**src/rtl/bank_seq_pkg.sv**
```systemverilog
// Shared types and default timing for the bank access sequencer.
//   bank_seq_state_t : sequencer FSM state encoding
//   BANK_*           : default widths and phase lengths
//   max3             : helper used to size the phase counter
package bank_seq_pkg;

   localparam int unsigned BANK_ADDR_W     = 10;
   localparam int unsigned BANK_DATA_W     = 32;
   localparam int unsigned BANK_PRE_CYCLES = 1;
   localparam int unsigned BANK_WL_CYCLES  = 2;
   localparam int unsigned BANK_SA_CYCLES  = 1;

   typedef enum logic [2:0] {
      ST_IDLE      = 3'd0,
      ST_PRECHARGE = 3'd1,
      ST_WORDLINE  = 3'd2,
      ST_SENSE     = 3'd3,
      ST_RESP      = 3'd4
   } bank_seq_state_t;

   function automatic int unsigned max3(input int unsigned a, input int unsigned b,
                                        input int unsigned c);
      int unsigned m;
      m = (a > b) ? a : b;
      return (m > c) ? m : c;
   endfunction

endpackage

```
**src/rtl/bank_access_sequencer_if.sv**
```systemverilog
// Request/response handshake bundle between a requester and the sequencer.
//   master : requester side (drives req_*, resp_ready)
//   slave  : sequencer side (drives req_ready, resp_*)
interface bank_access_sequencer_if #(
   parameter int unsigned ADDR_W = bank_seq_pkg::BANK_ADDR_W,
   parameter int unsigned DATA_W = bank_seq_pkg::BANK_DATA_W
);
   logic              req_valid;
   logic              req_ready;
   logic              req_we;
   logic [ADDR_W-1:0] req_addr;
   logic [DATA_W-1:0] req_wdata;
   logic              resp_valid;
   logic              resp_ready;
   logic              resp_we;
   logic [DATA_W-1:0] resp_data;

   modport master (
      output req_valid, req_we, req_addr, req_wdata, resp_ready,
      input  req_ready, resp_valid, resp_we, resp_data
   );

   modport slave (
      input  req_valid, req_we, req_addr, req_wdata, resp_ready,
      output req_ready, resp_valid, resp_we, resp_data
   );
endinterface

```
**src/rtl/phase_timer.sv**
```systemverilog
// Loadable down-counter with a registered zero flag.
//   clk, rst : clock, synchronous active-high reset
//   load     : load load_val this edge (overrides counting)
//   load_val : phase length minus one
//   zero     : high while the count is 0
module phase_timer #(
   parameter int unsigned WIDTH = 2
) (
   input  logic             clk,
   input  logic             rst,
   input  logic             load,
   input  logic [WIDTH-1:0] load_val,
   output logic             zero
);
   logic [WIDTH-1:0] count;

   // zero is precomputed so the FSM sees it straight from a flop
   always_ff @(posedge clk) begin
      if (rst) begin
         count <= '0;
         zero  <= 1'b1;
      end else if (load) begin
         count <= load_val;
         zero  <= (load_val == '0);
      end else if (!zero) begin
         count <= count - WIDTH'(1);
         zero  <= (count == WIDTH'(1));
      end
   end
endmodule

```
**src/rtl/bank_access_sequencer.sv**
```systemverilog
// Per-bank access sequencer: accepts one request, steps the decoder and
// column strobes through precharge / word-line / sense phases, returns one
// response per request.
//   clk, rst     : clock, synchronous active-high reset
//   bus          : request/response handshake (slave side)
//   sel          : registered row select to decoder
//   wl_enable    : word-line enable
//   precharge_en : bit-line precharge strobe
//   write_en     : write-driver enable (only with wl_enable)
//   wdata        : registered write data
//   sense_en     : sense-amp enable
//   sa_out       : sense-amp data, captured on the last sense cycle
module bank_access_sequencer
   import bank_seq_pkg::*;
#(
   parameter int unsigned ADDR_W     = BANK_ADDR_W,
   parameter int unsigned DATA_W     = BANK_DATA_W,
   parameter int unsigned PRE_CYCLES = BANK_PRE_CYCLES,
   parameter int unsigned WL_CYCLES  = BANK_WL_CYCLES,
   parameter int unsigned SA_CYCLES  = BANK_SA_CYCLES
) (
   input  logic                   clk,
   input  logic                   rst,
   bank_access_sequencer_if.slave bus,
   output logic [ADDR_W-1:0]      sel,
   output logic                   wl_enable,
   output logic                   precharge_en,
   output logic                   write_en,
   output logic [DATA_W-1:0]      wdata,
   output logic                   sense_en,
   input  logic [DATA_W-1:0]      sa_out
);
   localparam int unsigned MAX_LEN = max3(PRE_CYCLES, WL_CYCLES, SA_CYCLES);
   localparam int unsigned CNT_W   = $clog2(MAX_LEN + 1);

   bank_seq_state_t   state, next_state;
   logic              phase_zero, phase_load;
   logic [CNT_W-1:0]  phase_len;
   logic              accept, capture;

   logic              req_ready_q, resp_valid_q, resp_we_q;
   logic [DATA_W-1:0] resp_data_q;
   logic              pre_d, wl_d, wen_d, sense_d, resp_valid_d, req_ready_d;

   assign accept  = (state == ST_IDLE) && bus.req_valid;
   assign capture = (state == ST_SENSE) && phase_zero;

   phase_timer #(.WIDTH(CNT_W)) u_timer (
      .clk      (clk),
      .rst      (rst),
      .load     (phase_load),
      .load_val (phase_len),
      .zero     (phase_zero)
   );

   // State register plus registered outputs and datapath captures
   always_ff @(posedge clk) begin
      if (rst) begin
         state        <= ST_IDLE;
         req_ready_q  <= 1'b1;
         precharge_en <= 1'b0;
         wl_enable    <= 1'b0;
         write_en     <= 1'b0;
         sense_en     <= 1'b0;
         resp_valid_q <= 1'b0;
         resp_we_q    <= 1'b0;
         sel          <= '0;
         wdata        <= '0;
         resp_data_q  <= '0;
      end else begin
         state        <= next_state;
         req_ready_q  <= req_ready_d;
         precharge_en <= pre_d;
         wl_enable    <= wl_d;
         write_en     <= wen_d;
         sense_en     <= sense_d;
         resp_valid_q <= resp_valid_d;
         if (accept) begin
            sel         <= bus.req_addr;
            wdata       <= bus.req_wdata;
            resp_we_q   <= bus.req_we;
            resp_data_q <= '0;
         end
         if (capture) begin
            resp_data_q <= sa_out;
         end
      end
   end

   // Next-state logic; phases advance when the timer reads zero
   always_comb begin
      next_state = state;
      case (state)
         ST_IDLE:      if (bus.req_valid) next_state = ST_PRECHARGE;
         ST_PRECHARGE: if (phase_zero) next_state = ST_WORDLINE;
         ST_WORDLINE:  if (phase_zero) next_state = resp_we_q ? ST_RESP : ST_SENSE;
         ST_SENSE:     if (phase_zero) next_state = ST_RESP;
         ST_RESP:      if (bus.resp_ready) next_state = ST_IDLE;
         default:      next_state = ST_IDLE;
      endcase
   end

   // Output decode from next state so strobes come straight out of flops
   always_comb begin
      pre_d        = (next_state == ST_PRECHARGE);
      wl_d         = (next_state == ST_WORDLINE);
      wen_d        = (next_state == ST_WORDLINE) && resp_we_q;
      sense_d      = (next_state == ST_SENSE);
      resp_valid_d = (next_state == ST_RESP);
      req_ready_d  = (next_state == ST_IDLE);
      phase_load   = (next_state != state);
      phase_len    = '0;
      case (next_state)
         ST_PRECHARGE: phase_len = CNT_W'(PRE_CYCLES - 1);
         ST_WORDLINE:  phase_len = CNT_W'(WL_CYCLES - 1);
         ST_SENSE:     phase_len = CNT_W'(SA_CYCLES - 1);
         default:      phase_len = '0;
      endcase
   end

   assign bus.req_ready  = req_ready_q;
   assign bus.resp_valid = resp_valid_q;
   assign bus.resp_we    = resp_we_q;
   assign bus.resp_data  = resp_data_q;
endmodule
```
**src/flat_wrapper.sv**
```systemverilog
// flat-port wrapper written by rule: the top's interface ports become plain ports
module bank_access_sequencer_flat import bank_seq_pkg::*;
#(
   parameter int unsigned ADDR_W     = BANK_ADDR_W,
   parameter int unsigned DATA_W     = BANK_DATA_W,
   parameter int unsigned PRE_CYCLES = BANK_PRE_CYCLES,
   parameter int unsigned WL_CYCLES  = BANK_WL_CYCLES,
   parameter int unsigned SA_CYCLES  = BANK_SA_CYCLES
)
  (clk, rst, sel, wl_enable, precharge_en, write_en, wdata, sense_en, sa_out, bus_req_valid, bus_req_we, bus_req_addr, bus_req_wdata, bus_resp_ready, bus_req_ready, bus_resp_valid, bus_resp_we, bus_resp_data);
  bank_access_sequencer_if #(.ADDR_W(ADDR_W), .DATA_W(DATA_W)) bus_i ();
  input  logic clk;
  input  logic rst;
  output logic [ADDR_W-1:0] sel;
  output logic wl_enable;
  output logic precharge_en;
  output logic write_en;
  output logic [DATA_W-1:0] wdata;
  output logic sense_en;
  input  logic [DATA_W-1:0] sa_out;
  input wire logic [$bits(bus_i.req_valid)-1:0] bus_req_valid;
  input wire logic [$bits(bus_i.req_we)-1:0] bus_req_we;
  input wire logic [$bits(bus_i.req_addr)-1:0] bus_req_addr;
  input wire logic [$bits(bus_i.req_wdata)-1:0] bus_req_wdata;
  input wire logic [$bits(bus_i.resp_ready)-1:0] bus_resp_ready;
  output wire logic [$bits(bus_i.req_ready)-1:0] bus_req_ready;
  output wire logic [$bits(bus_i.resp_valid)-1:0] bus_resp_valid;
  output wire logic [$bits(bus_i.resp_we)-1:0] bus_resp_we;
  output wire logic [$bits(bus_i.resp_data)-1:0] bus_resp_data;
  assign bus_i.req_valid = bus_req_valid;
  assign bus_i.req_we = bus_req_we;
  assign bus_i.req_addr = bus_req_addr;
  assign bus_i.req_wdata = bus_req_wdata;
  assign bus_i.resp_ready = bus_resp_ready;
  assign bus_req_ready = bus_i.req_ready;
  assign bus_resp_valid = bus_i.resp_valid;
  assign bus_resp_we = bus_i.resp_we;
  assign bus_resp_data = bus_i.resp_data;
  bank_access_sequencer #(.ADDR_W(ADDR_W), .DATA_W(DATA_W), .PRE_CYCLES(PRE_CYCLES), .WL_CYCLES(WL_CYCLES), .SA_CYCLES(SA_CYCLES)) u_core (.clk(clk), .rst(rst), .bus(bus_i), .sel(sel), .wl_enable(wl_enable), .precharge_en(precharge_en), .write_en(write_en), .wdata(wdata), .sense_en(sense_en), .sa_out(sa_out));
endmodule
```
**config.mk**
```make
export PLATFORM = asap7
export DESIGN_NAME = bank_access_sequencer_flat
export DESIGN_NICKNAME = d
export VERILOG_FILES = /design/src/rtl/bank_seq_pkg.sv /design/src/rtl/bank_access_sequencer_if.sv /design/src/rtl/phase_timer.sv /design/src/rtl/bank_access_sequencer.sv /design/src/flat_wrapper.sv
export SDC_FILE = /design/constraint.sdc
export NUM_CORES = 1
export LEC_CHECK = 0
export BUFFER_PORTS_ARGS = -buffer_cell BUFx3_ASAP7_75t_R
export CORE_UTILIZATION = 53
export CORNER = WC
export CTS_BUF_LIST = BUFx4_ASAP7_75t_R BUFx8_ASAP7_75t_R
export CTS_CLUSTER_SIZE = 30
export DETAILED_ROUTE_END_ITERATION = 10
export GPL_ROUTABILITY_DRIVEN = 0
export PLACE_DENSITY = 0.84
export SLEW_MARGIN = 20
export SYNTH_ARGS = -nofsm -noshare
export SYNTH_HDL_FRONTEND = slang
export SYNTH_SLANG_ARGS = --single-unit
```
**constraint.sdc**
```tcl
# times in ps, capacitances in fF
create_clock -name clk -period 530 [get_ports clk]
set_input_delay 106 -clock clk [delete_from_list [all_inputs] [get_ports clk]]
set_output_delay 106 -clock clk [all_outputs]
set_load 0.5 [all_outputs]
```
==> results of run 1 <==
==> cells in the mapped netlist (all sizes together) <==
cell    number  share of area, %
OA22         1              0.25
BUF         70                15
OAI21        3              0.60
AO21         5              0.75
OR2         43               6.6
OA21         2              0.35
INV         90               7.0
DFFHQN      86                43
AOI21        1              0.20
NAND2        5              0.75
AND2        36               5.4
OA33         1              0.25
AND4         3              0.58
AOI22        1              0.25
NOR2         3              0.45
OR3          6              0.91
AO22        32               7.2
NAND3        1              0.28
XOR2         1              0.28
OA211       44               8.9
AND3         1              0.15
OR4          3              0.55
AO32         1              0.20
==> path summary, 6_finish.rpt <==
kind | start | to | slack, ps | depth (start not counted)
max | u_core.bus.resp_valid | u_core.sel[7] | 54 | 4
min | rst | u_core.bus.resp_valid | 34 | 2
max reg2reg | u_core.bus.resp_valid | u_core.sel[7] | 54 | 4
min reg2reg | u_core.bus.resp_we | u_core.write_en | 99 | 2
==> cells by family after synthesis <==
family	Yosys count	share of synthesized area (%)
buffers and inverters	160	21.8
and+or+nand+nor	101	15.7
AOI/OAI and AO/OA	91	19.0
DFF	86	43.2
xor gates and xnor gates	1	0.277
==> per-stage QoR <==
step	hold slack (ps)	instances	setup WS [ps]	utilization, %
2_1_floorplan	97.0	439	148	-
3_3_place_gp	104	608	65.9	61.6
3_5_place_dp	104	608	61.3	61.6
4_1_cts	30.8	624	53.8	63.1
5_1_grt	27.8	626	39.4	63.4
6_report	34.3	626	54.3	63.4
==> power by group through the flow <==
stage,Sequential [µW],Combinational (µW),Clock (µW)
floorplan,192,106,0
global route,188,117,93.9
global placement,194,108,0
finish,187,110,87.4
detailed placement,194,109,0
CTS,187,110,88.8
==> flip-flops by register name, indices dropped and copies added, names as in the netlist, 2 cells and up <==
signal	count
u_core.bus.resp_data	32
u_core.sel	10
u_core.state	2
u_core.u_timer.count	2
u_core.wdata	32
==> per-layer routing <==
| layer | GRT usage (%) | wire length [µm] |
|---|---|---|
| M2 | 19.3 | 397 |
| M3 | 14.8 | 437 |
| M4 | 5.47 | 190 |
| M5 | 2.76 | 53 |
| M6 | 0 | 0 |
| M7 | 0 | 0 |
==> final cells by class <==
type / instances / area, µm² / area share [%]
clock inverter: 6 / 0.554 / 0.818
timing repair buffer: 165 / 14.5 / 21.3
multi-input combinational: 193 / 20.3 / 29.9
sequential: 86 / 25.1 / 37.0
inverter: 90 / 4.08 / 6.02
clock buffer: 10 / 1.09 / 1.61
tap: 76 / 2.22 / 3.27
==> impl_metrics.toml, run 1 <==
[pwr]
p_total_uw = 385
power_frac_comb_pct = 28.7
netSwitchingFraction_pct = 27.5
p_sw_uw = 106
power_density_mw_per_mm2 = 5680
leakage_uw = 0.968
seqPwrFrac_pct = 48.6
p_int_uw = 278
irDropWorstVdd_mv = 2.80
clock_power_share_pct = 22.7

[clocking]
cts_resized = 0
cts_tree = "done"
cts_hold_buf = 0
clk_latency_ps = 92
cts_sinks = 86
cts_made_buffers = 9
cts_root_buf = "BUFx4"
h-tree-depth = 3
cts_buffer_depth = 2
cts_setup_buffers = 0
clk_pin_slew_ps = 40

[layout]
stdcell_area_um2 = 67.8
layout.nets = 624
layout-area-overhead-vs-synth_pct = 16.9
drive_above_1_share_pct = 57.5
layout_common_cells = "BUFx3, INVx1, DFFHQNx1, OA211x2, OR2x2"
antenna_cells = 0
fill_cells = 523
final_common_cell = "BUFx3"

[die]
num_io_pins = 160
rows = 38
initial_utilization_pct = 54.2
design.core.area_um2 = 107
dieHeight_um = 12.5
dieArea_um2 = 155
dieWidth_um = 12.5

[setup_path]
worstPathArrival_ps = 564
cpPeakStageDelay_ps = 148
worstPathMaxFanout = 43
critical_path.top_delay_family = "simple AND/OR/NAND/NOR gates"
crit_path_start_kind = "register"
critPathCaptureType = "register"
crit_slowest_cell = "DFFHQNx1"
crit_chain = "INVx8, OR4x2, OR2x4, OA211x2"
crit_buf_inv = 1
path_class = "register to register"
required_ps = 618

[sta]
clock.fmax_mhz = 2100
worst_pin_slew_ps = 216
relSlewSlack_pct = 32.6
hold_viol_final = 0
finalMaxSlewViolations = 0
setup_tns_ps = 0
rsz0062_at_grt = "false"
finalCritPeriodShare_pct = 89.8
clock-skew-final_ps = 5.21
setup_violations = 0
period_minus_slack_ps = 476

[global_routing]
grt_max_degree = 50
grt.total_usage_pct = 8.52
grt_pass1_wl_mm = 1.71
grt_pass1_vias = 3767
grt_overflow = 0

[outcome]
status = "finished, final reports clean"

[yosys]
syn_avg_cell_area_um2 = 0.132
synth_seq_area_share_pct = 43.2
yosysWarningCount = 1
syn_nets = 518
ys_types = 32
syn_area_um2 = 58.0
syn_inst = 439
ys_ff_latch = 86

[placed_design]
dpl_cell_area_um2 = 65.9
io_buffers = 159
dp_hpwl_um = 805

[drt]
drcViolationCount = 0
drt-pass1-iter-count = 4
ant_nets = 0
viasPerCell = 6.14
wl_per_cell_um = 1.72
vias = 3846
drt_iter0_drc = 78
wirelength_mm = 1.08

[run]
drv_cap = 0

[min_path]
hold_class = "input pin to register"
Note: power is estimated with default switching activity, not from simulation.
==> run 2: changes to the inputs <==
--- a/config.mk
+++ b/config.mk
@@ -6,13 +6,13 @@
 export NUM_CORES = 1
 export LEC_CHECK = 0
 export BUFFER_PORTS_ARGS = -buffer_cell BUFx3_ASAP7_75t_R
-export CORE_UTILIZATION = 53
+export CORE_UTILIZATION = 43
 export CORNER = WC
 export CTS_BUF_LIST = BUFx4_ASAP7_75t_R BUFx8_ASAP7_75t_R
 export CTS_CLUSTER_SIZE = 30
 export DETAILED_ROUTE_END_ITERATION = 10
 export GPL_ROUTABILITY_DRIVEN = 0
-export PLACE_DENSITY = 0.84
+export PLACE_DENSITY = 0.71
 export SLEW_MARGIN = 20
 export SYNTH_ARGS = -nofsm -noshare
 export SYNTH_HDL_FRONTEND = slang
==> run 2 against run 1 <==
  * Worst setup slack better by 25 ps
  * Final area increased by 1.2%
  * Via count is 2.2% higher
  * Final cell count grew 2.1%
  * Sequential share of layout area shrank 0.43 points
  * Wire length up 2.7%
  * Die area rose by 19%
  * Worst hold slack lost 1.1 ps
==> impl_metrics.toml, run 2 (synthesis gave the netlist of run 1 again) <==
[layout]
multiInputGateArea_um2 = 20.3
layoutNonFillerInstCount = 639
drive_above_1_share_pct = 57.8
register_area_um2 = 25.1
layout-area-overhead-vs-synth_pct = 18.2
final_common_cell = "BUFx3"
antenna_cells = 0
fill_cells = 665
layout.nets = 629
layout_common_cells = "BUFx3, INVx1, DFFHQNx1, OA211x2, OR2x2"

[setup_path]
r2r.worst_path.cells = 8
r2r_setup_slack_ps = 79
critPathCaptureType = "register"
crit_path_start_kind = "register"
rr_startpoint = "u_core.bus.resp_valid"
crit_slowest_cell = "DFFHQNx1"
timing.rr.end = "u_core.bus.resp_data[6]"
cpMostUsedCell = "BUFx4f"
worstPathArrival_ps = 541
cpPeakStageDelay_ps = 115
worstPathMaxFanout = 14
crit_chain = "BUFx2, AND4x2, NOR2x1, BUFx4f, BUFx4f, BUFx3, AO22x1, AND2x2"
required_ps = 620
path_class = "register to register"

[die]
num_io_pins = 160
dieHeight_um = 13.6
dieWidth_um = 13.6
design.core.area_um2 = 131
rows = 42
dieArea_um2 = 185
initial_utilization_pct = 44.2

[clocking]
cts_tree = "done"
cts_buffer_depth = 2
clk_latency_ps = 92
cts_made_buffers = 9
cts_setup_buffers = 0
h-tree-depth = 3
cts_hold_buf = 0
cts_sinks = 86
clk_pin_slew_ps = 37
cts_resized = 0
cts_root_buf = "BUFx4"

[sta]
finalMaxSlewViolations = 0
worst_pin_slew_ps = 167
hold_viol_final = 0
finalCritPeriodShare_pct = 85.0
clock.fmax_mhz = 2220
period_minus_slack_ps = 451
relSlewSlack_pct = 47.9
clock-skew-final_ps = 5.42
setup_tns_ps = 0
rsz0062_at_grt = "false"
hold_ws_ps = 33.1
setup_violations = 0

[drt]
wl_m4_um = 182
drcViolationCount = 0
ant_nets = 0
wirelength_mm = 1.11
drt_iter0_drc = 52
drt-m2-wl_um = 428
wl_per_cell_um = 1.73
wl_m3_um = 427
vias = 3929
viasPerCell = 6.15
drt-pass1-iter-count = 4

[min_path]
worst_hold_startpoint = "rst"
holdPathStages = 2
hold_class = "input pin to register"
worst_hold_path.endpoint = "u_core.bus.resp_valid"

[placed_design]
dp.cells = 620
io_buffers = 159
dp_hpwl_um = 832

[global_routing]
grt_overflow = 0
grtUsagem2_pct = 17.0
grt_max_degree = 44
use_m3_pct = 12.0
grt.m4_usage_pct = 4.88
grt_pass1_vias = 3709
grt_pass1_wl_mm = 1.75
grt.busiest_layer = "M2"
grt.total_usage_pct = 7.49

[pwr]
seqPwrFrac_pct = 47.7
power_density_mw_per_mm2 = 5700
power_frac_comb_pct = 28.8
netSwitchingFraction_pct = 26.0
clock_power_share_pct = 23.5
p_sw_uw = 102
leakage_uw = 0.978
p_int_uw = 288
irDropWorstVdd_mv = 1.97

[run]
drv_cap = 0

[outcome]
status = "finished, final reports clean"
run 2: cell count changes in the layout (fill, tap and decap cells not counted), sizes merged:
cell	before	now
BUF	175	183
INV	96	93
run 2: critical path, delay by kind of cell, from the launching register on:
| family | cells | cell delay, ps |
|---|---|---|
| DFF | 1 | 115 |
| AOI/OAI and AO/OA | 1 | 41 |
| and+or+nand+nor | 3 | 113 |
| buffers and inverters | 4 | 177 |
run 2: how the worst max path moves through the flow:
stage	startpoint	endpoint	slack, ps	depth (start not counted)
2_1_floorplan	u_core.bus.resp_valid	u_core.sel[3]	148	7
3_3_place_gp	u_core.bus.resp_valid	u_core.bus.resp_data[24]	89	5
3_5_place_dp	u_core.u_timer.zero	u_core.bus.resp_data[14]	79	5
4_1_cts	u_core.u_timer.zero	u_core.bus.resp_data[24]	74	5
5_1_grt	u_core.u_timer.zero	u_core.bus.resp_data[4]	58	8
6_report	u_core.bus.resp_valid	u_core.bus.resp_data[6]	79	8
run 2: area by class of cell:
| type | instances | share of cell area (%) |
|---|---|---|
| Clock buffer | 13 | 2.25 |
| Clock inverter | 3 | 0.298 |
| Inverter | 90 | 5.95 |
| Multi-Input combinational cell | 193 | 29.6 |
| Sequential cell | 86 | 36.6 |
| Tap cell | 84 | 3.57 |
| Timing Repair Buffer | 170 | 21.8 |
run 2: layer usage:
| layer | up-vias | part of all wire (%) |
|---|---|---|
| M5 | 0 | 6.2 |
| M3 | 296 | 39 |
| M7 | - | 0 |
| M6 | 0 | 0 |
| M4 | 77 | 16 |
| M2 | 1980 | 39 |
| M1 | 1576 | - |
run 2: power by group through the flow:
stage / Combinational (µW) / Sequential, µW / Clock (µW)
6_report: 112 / 187 / 91.8
5_1_grt: 120 / 188 / 98.8
4_1_cts: 112 / 187 / 93.4
3_5_place_dp: 111 / 193 / 0
3_3_place_gp: 110 / 193 / 0
2_1_floorplan: 106 / 192 / 0
run 2: metrics by stage:
step | power [µW] | util, % | setup WS, ps | instance area (µm²)
floorplan | 299 | - | 148 | 58.0
global placement | 303 | 50.7 | 88.6 | 66.5
detailed placement | 304 | 50.7 | 79.4 | 66.5
CTS | 392 | 52.1 | 74.4 | 68.2
global route | 406 | 52.3 | 58.1 | 68.6
finish | 391 | 52.3 | 79.2 | 68.6
